The PDK used here is IHP SG13G2 with a modified .lib file: the timing, capacitance and power values were changed, while the .lef, .gds and wire RC files are unchanged. All results below are for the modified .lib, and differ from what the original PDK gives.

<file path="src/rtl/syn_run_ctrl_pkg.sv">
// rtl/syn_run_ctrl_pkg.sv - shared state codes and constants for the run controller
package syn_run_ctrl_pkg;

  localparam int RUN_STATE_W = 2;

  // State codes are visible on the state output, so their encodings are fixed.
  typedef enum logic [RUN_STATE_W-1:0] {
    ST_IDLE   = 2'd0,
    ST_RUN    = 2'd1,
    ST_STEP   = 2'd2,
    ST_HALTED = 2'd3
  } run_state_e;

  // A step request of zero still grants one enabled cycle.
  function automatic logic [31:0] step_load(input logic [31:0] num);
    return (num == 32'd0) ? 32'd1 : num;
  endfunction

endpackage

</file>
<file path="src/rtl/syn_sat_counter.sv">
// rtl/syn_sat_counter.sv - saturating event counter with synchronous clear
module syn_sat_counter #(
  parameter int W = 32
) (
  input  logic         clk,
  input  logic         rst_n,
  input  logic         clr,
  input  logic         inc,
  output logic [W-1:0] cnt
);

  // Count up on inc, stick at all-ones, clear has priority over inc.
  always_ff @(posedge clk or negedge rst_n) begin
    if (!rst_n) begin
      cnt <= '0;
    end else if (clr) begin
      cnt <= '0;
    end else if (inc && (cnt != {W{1'b1}})) begin
      cnt <= cnt + 1'b1;
    end
  end

endmodule

</file>
<file path="src/rtl/syn_run_ctrl.sv">
// rtl/syn_run_ctrl.sv - run/step/stop controller gating the CPU pipeline enable
module syn_run_ctrl
  import syn_run_ctrl_pkg::*;
#(
  parameter int CNT_W  = 32,
  parameter int STEP_W = 16
) (
  input  logic              clk,
  input  logic              rst_n,
  input  logic              cmd_run,
  input  logic              cmd_step,
  input  logic              cmd_stop,
  input  logic              cmd_clr,
  input  logic [STEP_W-1:0] step_num,
  input  logic              halt,
  input  logic              is_jump,
  input  logic              is_branch,
  input  logic              branched,
  output logic              cpu_en,
  output logic [1:0]        state,
  output logic [CNT_W-1:0]  cyc_cnt,
  output logic [CNT_W-1:0]  jmp_cnt,
  output logic [CNT_W-1:0]  br_cnt,
  output logic [CNT_W-1:0]  tkn_cnt
);

  run_state_e        state_q, state_d;
  logic [STEP_W-1:0] remaining_q, remaining_d;
  logic [STEP_W-1:0] step_init;

  // Zero-length step requests are widened to a single cycle.
  assign step_init = (step_num == '0) ? STEP_W'(1) : step_num;

  // Halt drops the enable in the same cycle it is raised.
  assign cpu_en = ((state_q == ST_RUN) || (state_q == ST_STEP)) && !halt;
  assign state  = state_q;

  // State and step-budget registers.
  always_ff @(posedge clk or negedge rst_n) begin
    if (!rst_n) begin
      state_q     <= ST_IDLE;
      remaining_q <= '0;
    end else begin
      state_q     <= state_d;
      remaining_q <= remaining_d;
    end
  end

  // Command decode: clr beats everything, then halt, then stop > step > run.
  always_comb begin
    state_d     = state_q;
    remaining_d = remaining_q;
    if (cmd_clr) begin
      state_d     = ST_IDLE;
      remaining_d = '0;
    end else begin
      unique case (state_q)
        ST_IDLE: begin
          if (cmd_stop) begin
            state_d = ST_IDLE;
          end else if (cmd_step) begin
            state_d     = ST_STEP;
            remaining_d = step_init;
          end else if (cmd_run) begin
            state_d = ST_RUN;
          end
        end
        ST_RUN: begin
          if (halt) begin
            state_d = ST_HALTED;
          end else if (cmd_stop) begin
            state_d = ST_IDLE;
          end
        end
        ST_STEP: begin
          if (halt) begin
            state_d = ST_HALTED;
          end else if (cmd_stop) begin
            state_d     = ST_IDLE;
            remaining_d = '0;
          end else begin
            remaining_d = remaining_q - STEP_W'(1);
            if (remaining_q == STEP_W'(1)) begin
              state_d = ST_IDLE;
            end
          end
        end
        ST_HALTED: begin
          state_d = ST_HALTED;
        end
        default: begin
          state_d = ST_IDLE;
        end
      endcase
    end
  end

  syn_sat_counter #(.W(CNT_W)) u_cyc_cnt (
    .clk   (clk),
    .rst_n (rst_n),
    .clr   (cmd_clr),
    .inc   (cpu_en),
    .cnt   (cyc_cnt)
  );

  syn_sat_counter #(.W(CNT_W)) u_jmp_cnt (
    .clk   (clk),
    .rst_n (rst_n),
    .clr   (cmd_clr),
    .inc   (cpu_en && is_jump),
    .cnt   (jmp_cnt)
  );

  syn_sat_counter #(.W(CNT_W)) u_br_cnt (
    .clk   (clk),
    .rst_n (rst_n),
    .clr   (cmd_clr),
    .inc   (cpu_en && is_branch),
    .cnt   (br_cnt)
  );

  syn_sat_counter #(.W(CNT_W)) u_tkn_cnt (
    .clk   (clk),
    .rst_n (rst_n),
    .clr   (cmd_clr),
    .inc   (cpu_en && is_branch && branched),
    .cnt   (tkn_cnt)
  );

endmodule

</file>
<file path="config.mk">
export PLATFORM = ihp-sg13g2
export DESIGN_NAME = syn_run_ctrl
export DESIGN_NICKNAME = d
export VERILOG_FILES = /design/src/rtl/syn_run_ctrl_pkg.sv /design/src/rtl/syn_sat_counter.sv /design/src/rtl/syn_run_ctrl.sv
export SDC_FILE = /design/constraint.sdc
export NUM_CORES = 1
export LEC_CHECK = 0
export BUFFER_PORTS_ARGS = -buffer_cell sg13g2_buf_2
export CAP_MARGIN = 20
export CELL_PAD_IN_SITES_DETAIL_PLACEMENT = 2
export CELL_PAD_IN_SITES_GLOBAL_PLACEMENT = 2
export CORE_AREA = 18 18 219 222
export CTS_CLUSTER_SIZE = 6
export DETAILED_ROUTE_END_ITERATION = 8
export DIE_AREA = 0 0 237 240
export LIB_FILES = /design/modified/sg13g2_stdcell_typ_1p20V_25C.lib
export MAX_ROUTING_LAYER = Metal4
export PLACE_DENSITY_LB_ADDON = 0.1
export SETUP_SLACK_MARGIN = 0.2
export SLEW_MARGIN = 20
export SYNTH_ARGS = -nofsm -noshare
export SYNTH_HDL_FRONTEND = slang
export SYNTH_SLANG_ARGS = --single-unit
</file>
<file path="constraint.sdc">
create_clock -name clk -period 2.1 [get_ports clk]
set_input_delay 0.105 -clock clk [delete_from_list [all_inputs] [get_ports clk]]
set_output_delay 0.105 -clock clk [all_outputs]
set_load 0.01 [all_outputs]
</file>
<file path="ihp-sg13g2_excerpts/config.mk">
# From ihp-sg13g2/config.mk (excerpt)
# The design's config.mk overrides what is set with ?=.
export DONT_USE_CELLS += \
sg13g2_lgcp_1 \
sg13g2_sighold \
sg13g2_slgcp_1 \
sg13g2_dfrbp_2
export IO_PLACER_V ?= Metal2
export IO_PLACER_H ?= Metal3
export MIN_ROUTING_LAYER    ?= Metal2
export MAX_ROUTING_LAYER    ?= Metal5
</file>
<file path="ihp-sg13g2_excerpts/tech.lef">
# From ihp-sg13g2/lef/sg13g2_tech.lef (excerpt)
LAYER Metal1
  TYPE ROUTING ;
  DIRECTION HORIZONTAL ;
  PITCH 0.42 ;
  WIDTH 0.16 ;
END Metal1
LAYER Metal2
  TYPE ROUTING ;
  DIRECTION VERTICAL ;
  PITCH 0.48 ;
  WIDTH 0.20 ;
END Metal2
LAYER Metal3
  TYPE ROUTING ;
  DIRECTION HORIZONTAL ;
  PITCH 0.42 ;
  WIDTH 0.20 ;
END Metal3
LAYER Metal4
  TYPE ROUTING ;
  DIRECTION VERTICAL ;
  PITCH 0.48 ;
  WIDTH 0.20 ;
END Metal4
LAYER Metal5
  TYPE ROUTING ;
  DIRECTION HORIZONTAL ;
  PITCH 0.42 ;
  WIDTH 0.20 ;
END Metal5
# From ihp-sg13g2/lef/sg13g2_stdcell.lef (excerpt)
SITE CoreSite
  CLASS CORE ;
  SIZE 0.48 BY 3.78 ;
END CoreSite
</file>
<file path="ihp-sg13g2_excerpts/setRC.tcl">
# From ihp-sg13g2/setRC.tcl (excerpt)
# Resistance in kohm and capacitance in pF, per um of wire. Final timing uses extracted values instead.
set_layer_rc -layer Metal2 -resistance 2.53519E-03 -capacitance 1.69121E-04
set_layer_rc -layer Metal3 -resistance 1.54329E-03 -capacitance 1.82832E-04
set_layer_rc -layer Metal4 -resistance 6.31424E-04 -capacitance 1.66454E-04
set_layer_rc -layer Metal5 -resistance 6.84051E-04 -capacitance 8.57431E-05
set_wire_rc -signal -resistance 2.07259E-03 -capacitance 1.73072E-04
set_wire_rc -clock -resistance 2.48603E-03 -capacitance 1.44812E-04
</file>
<file path="ihp-sg13g2_excerpts/modified/cells.lib">
/* modified .lib: these are not the original PDK's values */
/* Excerpt of the modified library that the flow read. It holds, for a selection of cell families,
   the type with the most total area after synthesis of run 1. It also covers part of the worst
   setup path after synthesis of run 1. Delay tables are given for some arcs of that path, cut to
   the rows and columns near its slews and loads. Where several tables fit an arc's edges, the
   slowest sets its delay; tables that set no delay on this path are left out. The other tables are
   samples, cut to their first index points. Other cells, attributes and tables are omitted. */
/* /design/modified/sg13g2_stdcell_typ_1p20V_25C.lib (modified) */
library (sg13g2_stdcell_typ_1p20V_25C) {
  delay_model : table_lookup;
  capacitive_load_unit (1,pf);
  leakage_power_unit : "1pW";
  time_unit : "1ns";
  voltage_unit : "1V";
  nom_voltage : 1.2;
  power_lut_template (POWER_7x7ds1) {
    variable_1 : input_transition_time;
    variable_2 : total_output_net_capacitance;
  }
  lu_table_template (TIMING_DELAY_7x7ds1) {
    variable_1 : input_net_transition;
    variable_2 : total_output_net_capacitance;
  }
  power_lut_template (passive_POWER_7x1ds1) {
    variable_1 : input_transition_time;
  }
  cell (sg13g2_a21oi_1) {
    area : 9.072;
    cell_leakage_power : 77.8444;
    pin (Y) {
      direction : "output";
      function : "!((A1*A2)+B1)";
      timing () {
        related_pin : "A1";
        timing_sense : negative_unate;
        timing_type : combinational;
        cell_rise (TIMING_DELAY_7x7ds1) {
          index_1 ("0.0186, 0.0966");
          index_2 ("0.001, 0.0234");
          values ( \
            "0.068958, 0.262693", \
            "0.106792, 0.310408" \
          );
        }
      }
    }
    pin (A1) {
      direction : "input";
      capacitance : 0.00304406;
    }
    pin (A2) {
      direction : "input";
      capacitance : 0.00307998;
    }
    pin (B1) {
      direction : "input";
      capacitance : 0.00290707;
    }
  }
  cell (sg13g2_and4_1) {
    area : 14.5152;
    cell_leakage_power : 82.0309;
    pin (X) {
      direction : "output";
      function : "(A*B*C*D)";
      timing () {
        related_pin : "A";
        timing_sense : positive_unate;
        timing_type : combinational;
        cell_rise (TIMING_DELAY_7x7ds1) {
          index_1 ("0.0186, 0.0966");
          index_2 ("0.001, 0.0234");
          values ( \
            "0.128575, 0.222214", \
            "0.162562, 0.256977" \
          );
        }
      }
    }
    pin (A) {
      direction : "input";
      capacitance : 0.00180103;
    }
    pin (B) {
      direction : "input";
      capacitance : 0.0018968;
    }
    pin (C) {
      direction : "input";
      capacitance : 0.0018933;
    }
    pin (D) {
      direction : "input";
      capacitance : 0.00189935;
    }
  }
  cell (sg13g2_buf_1) {
    area : 7.2576;
    cell_leakage_power : 54.0553;
    pin (X) {
      direction : "output";
      function : "A";
    }
    pin (A) {
      direction : "input";
      capacitance : 0.00169754;
    }
  }
  cell (sg13g2_buf_16) {
    area : 45.36;
    pin (X) {
      direction : "output";
      function : "A";
      timing () {
        related_pin : "A";
        timing_sense : positive_unate;
        timing_type : combinational;
        cell_rise (TIMING_DELAY_7x7ds1) {
          index_1 ("0.0966, 0.174");
          index_2 ("0.001, 0.3744");
          values ( \
            "0.0739519, 0.133333", \
            "0.0932405, 0.154214" \
          );
        }
      }
    }
    pin (A) {
      direction : "input";
      capacitance : 0.0127874;
    }
  }
  cell (sg13g2_dfrbpq_1) {
    area : 48.9888;
    cell_leakage_power : 275.679;
    pin (Q) {
      direction : "output";
      function : "IQ";
      timing () {
        related_pin : "CLK";
        timing_sense : non_unate;
        timing_type : rising_edge;
        cell_rise (TIMING_DELAY_7x7ds1) {
          index_1 ("0.0186, 0.0966");
          index_2 ("0.001, 0.0234");
          values ( \
            "0.157875, 0.223772", \
            "0.195822, 0.262299" \
          );
        }
      }
    }
    pin (CLK) {
      direction : "input";
      capacitance : 0.00199417;
      internal_power () {
        rise_power (passive_POWER_7x1ds1) {
          index_1 ("0.0186, 0.0966");
          values ( \
            "0.0212099, 0.0204682" \
          );
        }
      }
    }
    pin (D) {
      direction : "input";
      capacitance : 0.00102213;
    }
    pin (RESET_B) {
      direction : "input";
      capacitance : 0.0036624;
    }
    ff (IQ,IQN) {
      clear : "RESET_B'";
      clocked_on : "CLK";
      next_state : "D";
    }
  }
  cell (sg13g2_inv_1) {
    area : 5.4432;
    cell_leakage_power : 42.2121;
    pin (Y) {
      direction : "output";
      function : "!(A)";
      timing () {
        related_pin : "A";
        timing_sense : negative_unate;
        timing_type : combinational;
        cell_rise (TIMING_DELAY_7x7ds1) {
          index_1 ("0.0186, 0.0966");
          index_2 ("0.001, 0.0234");
          values ( \
            "0.0240607, 0.0993294", \
            "0.0466051, 0.149033" \
          );
        }
      }
    }
    pin (A) {
      direction : "input";
      capacitance : 0.00243733;
    }
  }
  cell (sg13g2_mux2_1) {
    area : 18.144;
    cell_leakage_power : 216.778;
    pin (X) {
      direction : "output";
      function : "(!S*A0)+(S*A1)";
      timing () {
        related_pin : "A0";
        timing_sense : positive_unate;
        timing_type : combinational;
        cell_rise (TIMING_DELAY_7x7ds1) {
          index_1 ("0.0186, 0.0966, 0.174");
          index_2 ("0.001, 0.0234, 0.039");
          values ( \
            "0.0832059, 0.157582, 0.204333", \
            "0.120608, 0.195335, 0.242187", \
            "0.14606, 0.221728, 0.26873" \
          );
        }
      }
    }
    pin (A0) {
      direction : "input";
      capacitance : 0.00283616;
    }
    pin (A1) {
      direction : "input";
      capacitance : 0.0029423;
    }
    pin (S) {
      direction : "input";
      capacitance : 0.00515132;
    }
  }
  cell (sg13g2_nand2b_1) {
    area : 9.072;
    pin (Y) {
      direction : "output";
      function : "!(!A_N*B)";
      timing () {
        related_pin : "A_N";
        timing_sense : positive_unate;
        timing_type : combinational;
        cell_fall (TIMING_DELAY_7x7ds1) {
          index_1 ("0.174, 0.3294, 0.6408");
          index_2 ("0.001, 0.0234, 0.039");
          values ( \
            "0.159628, 0.294355, 0.383641", \
            "0.198285, 0.334533, 0.424161", \
            "0.249498, 0.390005, 0.478952" \
          );
        }
      }
    }
    pin (A_N) {
      direction : "input";
      capacitance : 0.00217491;
    }
    pin (B) {
      direction : "input";
      capacitance : 0.00293461;
    }
  }
  cell (sg13g2_nand4_1) {
    area : 10.8864;
    cell_leakage_power : 81.4989;
    pin (Y) {
      direction : "output";
      function : "!(A*B*C*D)";
      timing () {
        related_pin : "C";
        timing_sense : negative_unate;
        timing_type : combinational;
        cell_fall (TIMING_DELAY_7x7ds1) {
          index_1 ("0.0186, 0.0966, 0.174, 0.3294, 0.6408");
          index_2 ("0.001, 0.0234");
          values ( \
            "0.110074, 0.357388", \
            "0.145728, 0.399072", \
            "0.170641, 0.435306", \
            "0.207439, 0.500387", \
            "0.256933, 0.611336" \
          );
        }
      }
    }
    pin (A) {
      direction : "input";
      capacitance : 0.0027849;
    }
    pin (B) {
      direction : "input";
      capacitance : 0.00292003;
    }
    pin (C) {
      direction : "input";
      capacitance : 0.0029382;
    }
    pin (D) {
      direction : "input";
      capacitance : 0.00290936;
    }
  }
  cell (sg13g2_nor2_1) {
    area : 7.2576;
    cell_leakage_power : 44.7787;
    pin (Y) {
      direction : "output";
      function : "!(A+B)";
      timing () {
        related_pin : "B";
        timing_sense : negative_unate;
        timing_type : combinational;
        cell_rise (TIMING_DELAY_7x7ds1) {
          index_1 ("0.0186, 0.0966");
          index_2 ("0.001, 0.0234, 0.039");
          values ( \
            "0.0297727, 0.141023, 0.216701", \
            "0.0489874, 0.170678, 0.24644" \
          );
        }
      }
      internal_power () {
        related_pin : "B";
        rise_power (POWER_7x7ds1) {
          index_1 ("0.0186, 0.0966, 0.174");
          index_2 ("0.001, 0.0234, 0.039");
          values ( \
            "0.00223291, 0.00265055, 0.00265306", \
            "0.00214952, 0.00239736, 0.00243286", \
            "0.00230356, 0.00237525, 0.00239428" \
          );
        }
      }
    }
    pin (A) {
      direction : "input";
      capacitance : 0.00297987;
    }
    pin (B) {
      direction : "input";
      capacitance : 0.00286068;
    }
  }
  cell (sg13g2_nor4_2) {
    area : 21.7728;
    pin (Y) {
      direction : "output";
      function : "!(A+B+C+D)";
      timing () {
        related_pin : "D";
        timing_sense : negative_unate;
        timing_type : combinational;
        cell_rise (TIMING_DELAY_7x7ds1) {
          index_1 ("0.0966, 0.174, 0.3294");
          index_2 ("0.001, 0.0468");
          values ( \
            "0.0726912, 0.307046", \
            "0.0877044, 0.329982", \
            "0.108704, 0.378328" \
          );
        }
      }
    }
    pin (A) {
      direction : "input";
      capacitance : 0.0056437;
    }
    pin (B) {
      direction : "input";
      capacitance : 0.00560282;
    }
    pin (C) {
      direction : "input";
      capacitance : 0.00555862;
    }
    pin (D) {
      direction : "input";
      capacitance : 0.00542329;
    }
  }
  cell (sg13g2_o21ai_1) {
    area : 9.072;
    cell_leakage_power : 102.578;
    pin (Y) {
      direction : "output";
      function : "!((A1+A2)*B1)";
      timing () {
        related_pin : "A1";
        timing_sense : negative_unate;
        timing_type : combinational;
        cell_rise (TIMING_DELAY_7x7ds1) {
          index_1 ("0.0186, 0.0966, 0.174");
          index_2 ("0.001, 0.0234, 0.039");
          values ( \
            "0.0768677, 0.257171, 0.380632", \
            "0.109651, 0.294437, 0.418223", \
            "0.130967, 0.32633, 0.450569" \
          );
        }
      }
    }
    pin (A1) {
      direction : "input";
      capacitance : 0.00296696;
    }
    pin (A2) {
      direction : "input";
      capacitance : 0.00293973;
    }
    pin (B1) {
      direction : "input";
      capacitance : 0.00282447;
    }
  }
  cell (sg13g2_or4_1) {
    area : 14.5152;
    cell_leakage_power : 101.769;
    pin (X) {
      direction : "output";
      function : "(A+B+C+D)";
      timing () {
        related_pin : "A";
        timing_sense : positive_unate;
        timing_type : combinational;
        cell_rise (TIMING_DELAY_7x7ds1) {
          index_1 ("0.0186, 0.0966");
          index_2 ("0.001, 0.0234");
          values ( \
            "0.051338, 0.104265", \
            "0.0840788, 0.13689" \
          );
        }
      }
    }
    pin (A) {
      direction : "input";
      capacitance : 0.00186325;
    }
    pin (B) {
      direction : "input";
      capacitance : 0.00179795;
    }
    pin (C) {
      direction : "input";
      capacitance : 0.00177436;
    }
    pin (D) {
      direction : "input";
      capacitance : 0.00171525;
    }
  }
  cell (sg13g2_xnor2_1) {
    area : 14.5152;
    cell_leakage_power : 169.447;
    pin (Y) {
      direction : "output";
      function : "!(A^B)";
      internal_power () {
        related_pin : "B";
        rise_power (POWER_7x7ds1) {
          index_1 ("0.0186, 0.0966, 0.174");
          index_2 ("0.001, 0.0234, 0.039");
          values ( \
            "0.00906831, 0.00903062, 0.00882489", \
            "0.00868392, 0.00886364, 0.00881996", \
            "0.00869028, 0.00887953, 0.00881684" \
          );
        }
      }
    }
    pin (A) {
      direction : "input";
      capacitance : 0.00545314;
    }
    pin (B) {
      direction : "input";
      capacitance : 0.00493566;
    }
  }
  cell (sg13g2_xor2_1) {
    area : 14.5152;
    pin (X) {
      direction : "output";
      function : "(A^B)";
      timing () {
        related_pin : "B";
        timing_sense : positive_unate;
        timing_type : combinational;
        when : "!A";
        cell_fall (TIMING_DELAY_7x7ds1) {
          index_1 ("0.0966, 0.174, 0.3294");
          index_2 ("0.001, 0.0234");
          values ( \
            "0.154806, 0.240857", \
            "0.184138, 0.272354", \
            "0.225722, 0.318245" \
          );
        }
      }
    }
    pin (A) {
      direction : "input";
      capacitance : 0.00557291;
    }
    pin (B) {
      direction : "input";
      capacitance : 0.00498154;
    }
  }
}
</file>
(results with the modified .lib)
# Word level (Yosys, flattened, before mapping)
# Cells that the tools add are included.
# word_totals
register_bits	146
inputBits	26
out_inout_bits	131
elab_cells	69
# op_classes
addsub	5
n_eq_ne	14
n_mux	25
n_reduce_logical	19
# op_table
op	n
two-way mux 32 bit	8
adder 32 x 1 -> 32 bit (second input constant)	4
inequality test 32 bit (second input constant)	4
two-way mux 16 bit	6
case mux 16 bit (2 select lines)	1
two-way mux 2 bit	9
== test 16 x 1 -> 1 bit (second input constant)	1
logical NOT 16 bit	1
subtractor 16 x 1 -> 16 bit (second input constant)	1
inequality test 3 bit (second input constant)	3
logical AND 1 bit	8
case mux 2 bit (4 select lines)	1
nonzero test 2 bit	4
inequality test 5 x 4 -> 1 bit (second input constant)	1
inequality test 5 bit (second input constant)	1
== test 2 bit (second input constant)	2
inequality test 4 bit (second input constant)	1
AND reduction 4 bit	1
AND reduction 3 bit	1
nonzero test 3 bit	1
== test 2 x 1 -> 1 bit (second input constant)	1
logical NOT 2 bit	1
logical NOT 1 bit	1
logical OR 1 bit	1

# Longest topological paths before layout
# Gate-level depths: netlist of run 1.
# depth
ltp_word	8
mapped_depth	10

# Hierarchy
# A second synthesis of run 1 with hierarchy kept.
# unflattened
cells_unflattened	944
area_unflattened_um2	15081.0
# by_module_without_submodules
module	n_inst	cells_per_inst	area_per_inst_um2	seq_area_each_um2
syn_sat_counter	4	193	3173.4	1567.6
syn_run_ctrl	1	172	2387.4	881.8

# Least setup slack after synthesis of run 1
# Ideal clock, no wire load.
# synth_timing
kind	register to register
startpoint	register u_br_cnt.cnt[17]
endpoint	register u_br_cnt.cnt[23]
setup_time_ps	122
arrival_ps	1428
path_slack_ps	551
stages_incl_launch_ff	8
path_buffers	1
period_less_slack_ps	1549
cell_sequence	dfrbpq_1 -> buf_16 -> nand4_1 -> nand2b_1 -> nor4_2 -> nand4_1 -> xor2_1 -> nor2_1
# synth_via
elab_chain_len	3
elab_cells_between_ends	6
classes_between	add/sub (1); eq/ne (1); mux (2); reduce/logical (2)
# synth_rtl
element	line	text
start: declaration	syn_sat_counter.sv:9	output logic [W-1:0] cnt
start signal: assignment	syn_sat_counter.sv:19	cnt <= cnt + 1'b1;
adder 32 x 1 -> 32 bit / inequality test 32 bit (equally long branches)	syn_sat_counter.sv:19, syn_sat_counter.sv:18	
two-way mux 32 bit / logical AND 1 bit (equally long branches)	syn_sat_counter.sv:18	end else if (inc && (cnt != {W{1'b1}})) begin
two-way mux 32 bit / nonzero test 2 bit (equally long branches)	--	
# Several ways; a longest one is shown, not always the timed one. The select of a mux whose other input is x is not followed.
# A chain may end at the register's enable or synchronous reset.

# Worst setup path in the final report of run 1
# layout_timing
startpoint	register state_q[0], in the netlist state[0]
endpoint	register u_tkn_cnt.cnt[31]
# layout_via
elab_chain_len	7
elab_cells_between_ends	8
classes_between	eq/ne (2); reduce/logical (6)
# layout_rtl
element	line	text
start: declaration	syn_run_ctrl.sv:27	run_state_e state_q, state_d;
start signal: assignment	syn_run_ctrl.sv:44	state_q <= state_d;
== test 2 x 1 -> 1 bit / == test 2 bit (equally long branches)	syn_run_ctrl.sv:35	assign cpu_en = ((state_q == ST_RUN) || (state_q == ST_STEP)) && !halt;
logical OR 1 bit (*)	syn_run_ctrl.sv:35	
logical AND 1 bit (*)	syn_run_ctrl.sv:35	
logical AND 1 bit (*) (2 in series)	syn_run_ctrl.sv:126	.inc (cpu_en && is_branch && branched),
logical AND 1 bit (*)	syn_sat_counter.sv:18	
nonzero test 2 bit (no source line) (*)	--	
end signal: assignment	syn_sat_counter.sv:19	
end: declaration	syn_sat_counter.sv:9	
# Mark *: on every way between the ends. The rest lies on a longest branch, timed or not.

# Cells and area after synthesis of run 1, for the excerpt's cell types
# synth_cell_usage
cell	n	area_um2
dfrbpq_1	146	7152.4
nor2_1	152	1103.2
xnor2_1	60	870.9
buf_1	84	609.6
nand4_1	40	435.5
xor2_1	28	406.4
and4_1	22	319.3
o21ai_1	31	281.2
a21oi_1	29	263.1
mux2_1	13	235.9
inv_1	40	217.7
nand2b_1	9	81.6
nor4_2	3	65.3
or4_1	4	58.1
buf_16	1	45.4
other types (16)	280	2635.7
total	942	14781.3

# Worst setup path after synthesis of run 1, arc by arc
# Ideal clock, no wire load.
# synth_path_start
kind	register to register
launch_clock_arrival_ns	0.0000
# synth_arcs
cell	pins	edge_in_out	in_slew_ns	output_load_pF	arc_delay_ns
dfrbpq_1	CLK to Q	rise to rise	0.0000	0.0230	0.2134
buf_16	A to X	rise to rise	0.1026	0.0145	0.0776
nand4_1	C to Y	rise to fall	0.0172	0.0135	0.2475
nand2b_1	A_N to Y	fall to fall	0.2613	0.0099	0.2350
nor4_2	D to Y	fall to rise	0.1053	0.0243	0.1941
nand4_1	C to Y	rise to fall	0.2287	0.0049	0.2314
xor2_1	B to X	fall to fall	0.1516	0.0028	0.1826
nor2_1	B to Y	fall to rise	0.0841	0.0010	0.0460
# synth_capture
arrival_ns	1.4277
required_ns	1.9783
path_slack_ns	0.5506

(results with the modified .lib)
==> results.cfg, run 1 <==
[route]
route.vias.total = 7090
drcViolationCount = 0
drtIter0Drc = 254
vias_per_cell = 6.09
drt_wl_total_um = 35600
postRouteAntennaNets = 0
drt_first_pass_iters = 4
wl_per_cell_um = 30.6

[die]
die_w_um = 237
fp.coreArea_um2 = 40200
die_y_um = 240
dieArea_um2 = 56900
start_util = 0.368
io_pins = 157
taps = 0
rows = 53

[finish]
layout_common_cells = buf_2 (177), nor2_1 (152), dfrbpq_1 (146)
drive_above_1_share = 0.198
final_common_cell = buf_2
syn_to_final_growth_pct = 20.5
fill_cells = 2636
nets = 1178
fin_area_um2 = 17800
seqCellArea_um2 = 7150
multi_input_area_um2 = 6720
antenna_cells = 0

[setup_path]
r2r_slack_ns = 0.40
reg2reg_to = u_tkn_cnt.cnt[31]$_DFFE_PN0P_
worst-path-buf-inv = 2
crit_chain = xor2_1 -> buf_2 -> and4_1 -> buf_1 -> nand2_1 -> nor3_1 -> nand3_1 -> a21oi_1
cp_num_cells = 8
path_delay_family = simple AND/OR/NAND/NOR gates
worst_ep_required_time_ns = 2.21
slowest_stage = and4_1
cp-endpoint = u_tkn_cnt.cnt[31]$_DFFE_PN0P_
cp_max_fo = 7
start_kind = register
worstSetupEndpointType = register
crit_type = register to register
crit_arrival_ns = 1.81
crit_start = state[0]$_DFFE_PN0P_
rr_startpoint = state[0]$_DFFE_PN0P_
slowest_delay_ns = 0.22
reg2reg_depth = 8

[timing]
finalSetupViolCount = 0
rsz0062_at_grt = false
drv_fanout = 1
maxSlewViolCount = 0
max_slew_margin = 0.796
period_minus_slack_ns = 1.70
tns_ns = 0
max_clock_freq_mhz = 590
max_slew.worst_pin.slew_ns = 0.511
fin_skew_ns = 0.00524
fin_crit_sh = 0.807
final_hold_viol_count = 0

[clock_tree]
clock_latency_ns = 0.25
path_clk_slew_ns = 0.02
clock_sinks = 146
cts_root_buf = buf_8
cts_made_buffers = 49
cts_buffer_depth = 3
cts_tree = done
htree_num_levels = 5
postCtsHoldBufs = 0

[global_routing]
grt_overflow = 0
grt_antenna_before_repair = 0
grt_pass1_wl_um = 56100
grt_max_degree = 17
grt_use_total = 0.114
grt_pass1_vias = 8057

[logic_synthesis]
synthFlopType = dfrbpq_1
postSynthCellCount = 942
ys_warn_count = 1
avgSynthCellArea_um2 = 15.7
syn_area_um2 = 14800
yosysSeqAreaShare = 0.484
synth_seq_cells = 146
synth_cell_types = 31
syn_nets = 968

[pwr]
powerDensity_nw_per_um2 = 715
ir_drop_mv = 10.8
p_leak_uw = 1.15

[placement]
dpl-instance-area_um2 = 16100
gp_congestion = 0.627
dp.final_hpwl_um = 27300
port_buffers = 156

[run_status]
failed_checks = fanout limit
status = finished, violations left

[job]
maxCapViolations = 0

[worst_hold_path]
worstHoldPathType = input pin to register
report_power, final:
group	total [µW]	switching (µW)	internal (µW)
registers	7400	32.2	7370
clock network	4870	832	4030
logic	468	264	204
total	12700	1130	11600
synthesized netlist by cell type, types with 4 or more instances:
master    instances  share of area
a21o_1            7         0.0060
a21oi_1          29          0.018
a22oi_1          16          0.012
and2_1           23          0.014
and3_1           10         0.0086
and4_1           22          0.022
buf_1            84          0.041
dfrbpq_1        146           0.48
inv_1            40          0.015
mux2_1           13          0.016
nand2_1          57          0.028
nand2b_1          9         0.0055
nand3_1          42          0.026
nand4_1          40          0.029
nor2_1          152          0.075
nor2b_1          15         0.0092
nor3_1           59          0.036
nor4_1           34          0.025
o21ai_1          31          0.019
or2_1             6         0.0037
or3_1             4         0.0034
or4_1             4         0.0039
xnor2_1          60          0.059
xor2_1           28          0.027
timing repair:
item / 4_1_cts / 5_1_grt
gates resized for setup: 0 / 1
endpoints found under the hold margin: 0 / 0
endpoints found under the setup margin: 0 / 28
setup buffers: 0 / 7
worst reg2reg max path: stages, from the launching register on:
cell	delay, ns
dfrbpq_1	0.21
xor2_1	0.18
buf_2	0.09
and4_1	0.22
buf_1	0.12
nand2_1	0.21
nor3_1	0.22
nand3_1	0.17
a21oi_1	0.13
layer usage:
layer,GRT usage,wire length (µm),vias to the layer above
Metal5,-,0,-
Metal2,0.202,19500,3306
Metal3,0.135,16000,28
Metal4,0,100,0
Metal1,-,-,3756
area by class of cell:
| type | count | share of cell area |
|---|---|---|
| clock buffer | 63 | 0.0916 |
| timing repair buffer | 248 | 0.118 |
| sequential | 146 | 0.402 |
| multi-input combinational | 667 | 0.377 |
| inverter | 40 | 0.0122 |
flip-flops by register name, summed over array words and instances, names as in the netlist:
name,cells
u_br_cnt.cnt,32
remaining_q,16
u_jmp_cnt.cnt,32
u_cyc_cnt.cnt,32
u_tkn_cnt.cnt,32
state,2
through the flow:
stage | util | hold slack [ns] | setup WS, ns | instances | total power (µW)
floorplan | - | 0.203 | 0.551 | 942 | 7720
global placement | 0.401 | 0.290 | 0.296 | 1094 | 7900
detailed placement | 0.401 | 0.294 | 0.209 | 1094 | 7900
CTS | 0.441 | 0.0245 | 0.209 | 1157 | 12800
global route | 0.443 | 0.0264 | 0.179 | 1164 | 13000
finish | 0.443 | 0.0392 | 0.405 | 1164 | 12700
cell families after synthesis:
logic type	count (synthesis)	share of synthesized area
compound gates	84	0.0556
xor+xnor	88	0.0864
buf+inv	129	0.0626
simple gates	482	0.296
mux	13	0.0160
flops	146	0.484
worst min-delay path by stage:
stage          cells after the start                     endpoint  slack, ns         start
2_1_floorplan                      0   remaining_q[0]$_DFFE_PN0P_       0.20         rst_n
3_3_place_gp                       3   remaining_q[7]$_DFFE_PN0P_       0.29   step_num[7]
3_5_place_dp                       3   remaining_q[7]$_DFFE_PN0P_       0.29   step_num[7]
4_1_cts                            3   remaining_q[7]$_DFFE_PN0P_       0.02   step_num[7]
5_1_grt                            3   remaining_q[7]$_DFFE_PN0P_       0.03   step_num[7]
6_report                           3  remaining_q[11]$_DFFE_PN0P_       0.04  step_num[11]
No activity file was read; power rests on OpenSTA's default activity.
==> run 2, diff against run 1 <==
- clock period: 2.1 -> 1.56 ns (I/O delays scaled with it)
(results with the modified .lib)
==> results.cfg, run 2 (synthesis results as in run 1) <==
[run_status]
status = finished, violations left
failed_checks = fanout limit, setup timing

[global_routing]
grt_max_degree = 17
grt_overflow = 0
grt_pass1_vias = 8572
grt_antenna_before_repair = 0
grt_pass1_wl_um = 60300
grt_use_total = 0.122

[route]
vias_per_cell = 5.83
drcViolationCount = 0
wl_metal3_um = 17200
route.vias.total = 8085
drt_wl_total_um = 41900
metal4_length_um = 194
drt_first_pass_iters = 4
wirelength_metal2_um = 24500
postRouteAntennaNets = 0
drtIter0Drc = 319
wl_per_cell_um = 30.2

[pwr]
powerDensity_nw_per_um2 = 840
p_int_uw = 15900
p_comb_frac = 0.053
p_sw_uw = 1630
clockPowerShare = 0.378
ir_drop_mv = 15.6
p_leak_uw = 1.01
p_total_uw = 17500
swShare = 0.0933
seqPwrFrac = 0.569

[setup_path]
worstSetupEndpointType = register
rr_startpoint = u_br_cnt.cnt[5]$_DFFE_PN0P_
crit_arrival_ns = 1.72
start_kind = register
worst_ep_required_time_ns = 1.69
crit_type = register to register
r2r_slack_ns = -0.03
reg2reg_to = u_br_cnt.cnt[26]$_DFFE_PN0P_
cp_max_fo = 5
reg2reg_depth = 10

[die]
dieArea_um2 = 56900
taps = 0
die_y_um = 240
io_pins = 157
rows = 53
fp.coreArea_um2 = 40200
start_util = 0.368
die_w_um = 237

[finish]
antenna_cells = 0
syn_to_final_growth_pct = 41.0
fill_cells = 2534
drive_above_1_share = 0.342
nets = 1401
layoutNonFillerInstCount = 1387
layout_common_cells = buf_2 (240), buf_1 (216), nor2_1 (133)
final_common_cell = buf_2

[timing]
max_clock_freq_mhz = 628
fin_skew_ns = 0.00653
final_hold_viol_count = 0
drv_fanout = 1
tns_ns = -0.0325
maxSlewViolCount = 0
finalSetupViolCount = 1
period_minus_slack_ns = 1.59
fin_crit_sh = 1.02
setup_ws_ns = -0.0325
rsz0062_at_grt = true
max_slew.worst_pin.slew_ns = 0.367
max_slew_margin = 0.853

[placement]
gp_congestion = 0.652
dp.final_hpwl_um = 28200
dp_cells = 1160
port_buffers = 156

[clock_tree]
path_clk_slew_ns = 0.02
cts_made_buffers = 49
cts_root_buf = buf_8
clock_latency_ns = 0.25
htree_num_levels = 5
cts_buffer_depth = 3
cts_tree = done
clock_sinks = 146

[job]
maxCapViolations = 0

[worst_hold_path]
worstHoldPathType = input pin to async pin
-- run 2: cell type report --
class,count,area [µm²],share of cell area
multi-input cells,667,7440,0.357
inverters,40,218,0.0104
clock buffers,63,1630,0.0783
flip-flops and latches,146,7230,0.347
repair buffers,471,4310,0.207
-- run 2: per-stage QoR --
step	setup slack, ns	hold WS [ns]	util	area [µm²]
5_1_grt	-0.167	0.0156	0.518	20800
6_report	-0.0325	0.0314	0.518	20800
4_1_cts	0.119	0.0158	0.481	19300
3_3_place_gp	0.0191	0.256	0.418	16800
2_1_floorplan	0.0394	0.176	-	15000
3_5_place_dp	-0.00235	0.264	0.418	16800
-- run 2: critical path, cell delays in order, from the launching register on --
cell	delay [ns]
dfrbpq_2	0.18
and4_1	0.24
nand4_1	0.20
buf_2	0.11
nor4_2	0.12
buf_4	0.11
buf_1	0.06
buf_8	0.05
nand4_1	0.14
xnor2_1	0.20
nor2_1	0.05
-- run 2: routing by layer --
layer / share of wire / vias to the layer above / track usage
Metal4: 0.0046 / 0 / 0
Metal2: 0.59 / 3826 / 0.225
Metal3: 0.41 / 50 / 0.138
Metal1: - / 4209 / -
Metal5: 0 / - / -
-- run 2: what timing repair did --
item | CTS | global route
pin swaps | 83 | 140
setup buffers | 69 | 94
gates resized for setup | 84 | 154
hold buffers | 1 | 0
endpoints found under the hold margin | 1 | 0
endpoints found under the setup margin | 112 | 138
-- run 2: power groups by stage --
stage,logic (µW),registers (µW),clock network (µW)
floorplan,404,10000,0
global placement,672,10000,0
detailed placement,678,10000,0
CTS,754,9960,6650
global route,1010,9960,6860
finish,930,9970,6610
-- run 2: how the worst max path moves through the flow --
stage | start | end | slack [ns] | depth (start not counted)
2_1_floorplan | u_br_cnt.cnt[17]$_DFFE_PN0P_ | u_br_cnt.cnt[23]$_DFFE_PN0P_ | 0.04 | 7
3_3_place_gp | state[1]$_DFFE_PN0P_ | u_br_cnt.cnt[23]$_DFFE_PN0P_ | 0.02 | 8
3_5_place_dp | state[0]$_DFFE_PN0P_ | u_br_cnt.cnt[23]$_DFFE_PN0P_ | -0.002 | 8
4_1_cts | state[0]$_DFFE_PN0P_ | u_tkn_cnt.cnt[23]$_DFFE_PN0P_ | 0.12 | 9
5_1_grt | u_br_cnt.cnt[8]$_DFFE_PN0P_ | u_br_cnt.cnt[26]$_DFFE_PN0P_ | -0.17 | 10
6_report | u_br_cnt.cnt[5]$_DFFE_PN0P_ | u_br_cnt.cnt[26]$_DFFE_PN0P_ | -0.03 | 10
==> run 3, diff against run 2 <==
- CORE_AREA: 18 18 219 222 -> 18 18 212 215
- DIE_AREA: 0 0 237 240 -> 0 0 230 233
- clock period: 1.56 -> 1.9 ns (I/O delays scaled with it)
(results with the modified .lib)
==> results.cfg, run 3 (synthesis results as in run 1) <==
[timing]
setup_ws_ns = 0.262
max_slew.worst_pin.slew_ns = 0.341
rsz0062_at_grt = true
maxSlewViolCount = 0
tns_ns = 0
fin_skew_ns = 0.00420
final_hold_viol_count = 0
fin_crit_sh = 0.862
max_clock_freq_mhz = 610
drv_fanout = 1
max_slew_margin = 0.864
period_minus_slack_ns = 1.64
finalSetupViolCount = 0

[finish]
drive_above_1_share = 0.212
final_common_cell = buf_2
fin_area_um2 = 18100
nets = 1200
syn_to_final_growth_pct = 22.4
layout_common_cells = buf_2 (182), nor2_1 (150), dfrbpq_1 (146)
antenna_cells = 0
layoutNonFillerInstCount = 1186

[route]
drtIter0Drc = 285
drt_wl_total_um = 36000
vias_per_cell = 6.11
drcViolationCount = 0
route.vias.total = 7242
wl_per_cell_um = 30.3
postRouteAntennaNets = 0
drt_first_pass_iters = 4

[clock_tree]
path_clk_slew_ns = 0.02
cts_made_buffers = 49
postCtsHoldBufs = 0
clock_latency_ns = 0.25
cts_tree = done
htree_num_levels = 5
clock_sinks = 146
cts_root_buf = buf_8
cts_buffer_depth = 3

[setup_path]
worst_ep_required_time_ns = 2.03
crit_type = register to register
rr_startpoint = u_br_cnt.cnt[17]$_DFFE_PN0P_
crit_start = u_br_cnt.cnt[17]$_DFFE_PN0P_
start_kind = register
cp_max_fo = 6
worstSetupEndpointType = register
crit_arrival_ns = 1.76

[placement]
dpl-instance-area_um2 = 16200
dp_cells = 1106
port_buffers = 156
dp.final_hpwl_um = 27500
gp_congestion = 0.656
dp_slack_ns = 0.175

[pwr]
ir_drop_mv = 19.4
p_leak_uw = 0.990
p_total_uw = 14100
powerDensity_nw_per_um2 = 778

[die]
start_util = 0.396
die_y_um = 233
taps = 0
dieArea_um2 = 53600
die_w_um = 230
fp.coreArea_um2 = 37300
rows = 51
io_pins = 157

[job]
maxCapViolations = 0

[worst_hold_path]
worstHoldPathType = input pin to register
hold_start = step_num[7]

[global_routing]
grt_max_degree = 17
grt_pass1_wl_um = 56600
grt_overflow = 0
grt_pass1_vias = 8112
grt_use_total = 0.122
grt_antenna_before_repair = 0

[run_status]
status = finished, violations left
failed_checks = fanout limit
==> run 3: cell count changes in the layout (fill, tap and decap cells not counted), moves of 13 or more <==
cell and change:
nor4_1 +18, buf_1 -114, nor3_2 -36, buf_2 -58
nand2_1 +13, nor2_2 -17, buf_8 -20, nor2_1 +17
nand2_2 -13, dfrbpq_1 +42, nor4_2 -18, nor3_1 +36
dfrbpq_2 -42
==> run 3: per-stage QoR <==
stage / hold WS (ns) / util
final: 0.0256 / 0.485
after CTS: 0.00114 / 0.480
after detailed placement: 0.280 / 0.434
after global placement: 0.272 / 0.434
after floorplan: 0.193 / -
after global routing: 0.0151 / 0.485
==> run 3: layer usage <==
metal   wire length (µm)  global-route usage
Metal5                 0                   -
Metal4               164                   0
Metal3             16100               0.143
Metal2             19700               0.219
==> run 3: layout make-up <==
cell class              count  area, µm²
inverters                  40        218
repair buffers            270       2260
clock buffers              63       1630
flip-flops and latches    146       7150
multi-input cells         667       6830
fillers                  2403      19200
==> run 3: worst max-delay path, cell delays in order, from the launching register on <==
cell	delay [ns]
dfrbpq_1	0.24
nand4_1	0.22
buf_1	0.12
nand2b_1	0.21
nor4_2	0.12
buf_2	0.11
buf_1	0.08
nand4_1	0.21
nand3_1	0.14
o21ai_1	0.07
==> run 3: what timing repair did <==
| item | 4_1_cts | 5_1_grt |
|---|---|---|
| hold endpoints to repair | 0 | 0 |
| gates cloned | 0 | 0 |
| endpoints found under the setup margin | 17 | 49 |
| resized for setup | 4 | 14 |
| pin swaps | 2 | 17 |
| setup buffers | 4 | 13 |
==> run 3: path summary, 6_finish.rpt <==
check | to | slack, ns | cells after the start
max in group asynchronous | u_jmp_cnt.cnt[7]$_DFFE_PN0P_ | 1.24 | 5
worst min-delay path | remaining_q[7]$_DFFE_PN0P_ | 0.03 | 3
worst min register to register | u_jmp_cnt.cnt[28]$_DFFE_PN0P_ | 0.33 | 2
worst max register to register | u_br_cnt.cnt[21]$_DFFE_PN0P_ | 0.26 | 9
min in group asynchronous | u_tkn_cnt.cnt[8]$_DFFE_PN0P_ | 0.04 | 1
worst max-delay path | u_br_cnt.cnt[21]$_DFFE_PN0P_ | 0.26 | 9
==> run 3: where the power goes <==
group | total, µW | switching [µW] | internal (µW)
Sequential | 8180 | 34.3 | 8140
Clock | 5390 | 929 | 4460
Combinational | 521 | 291 | 230
Total | 14100 | 1250 | 12800
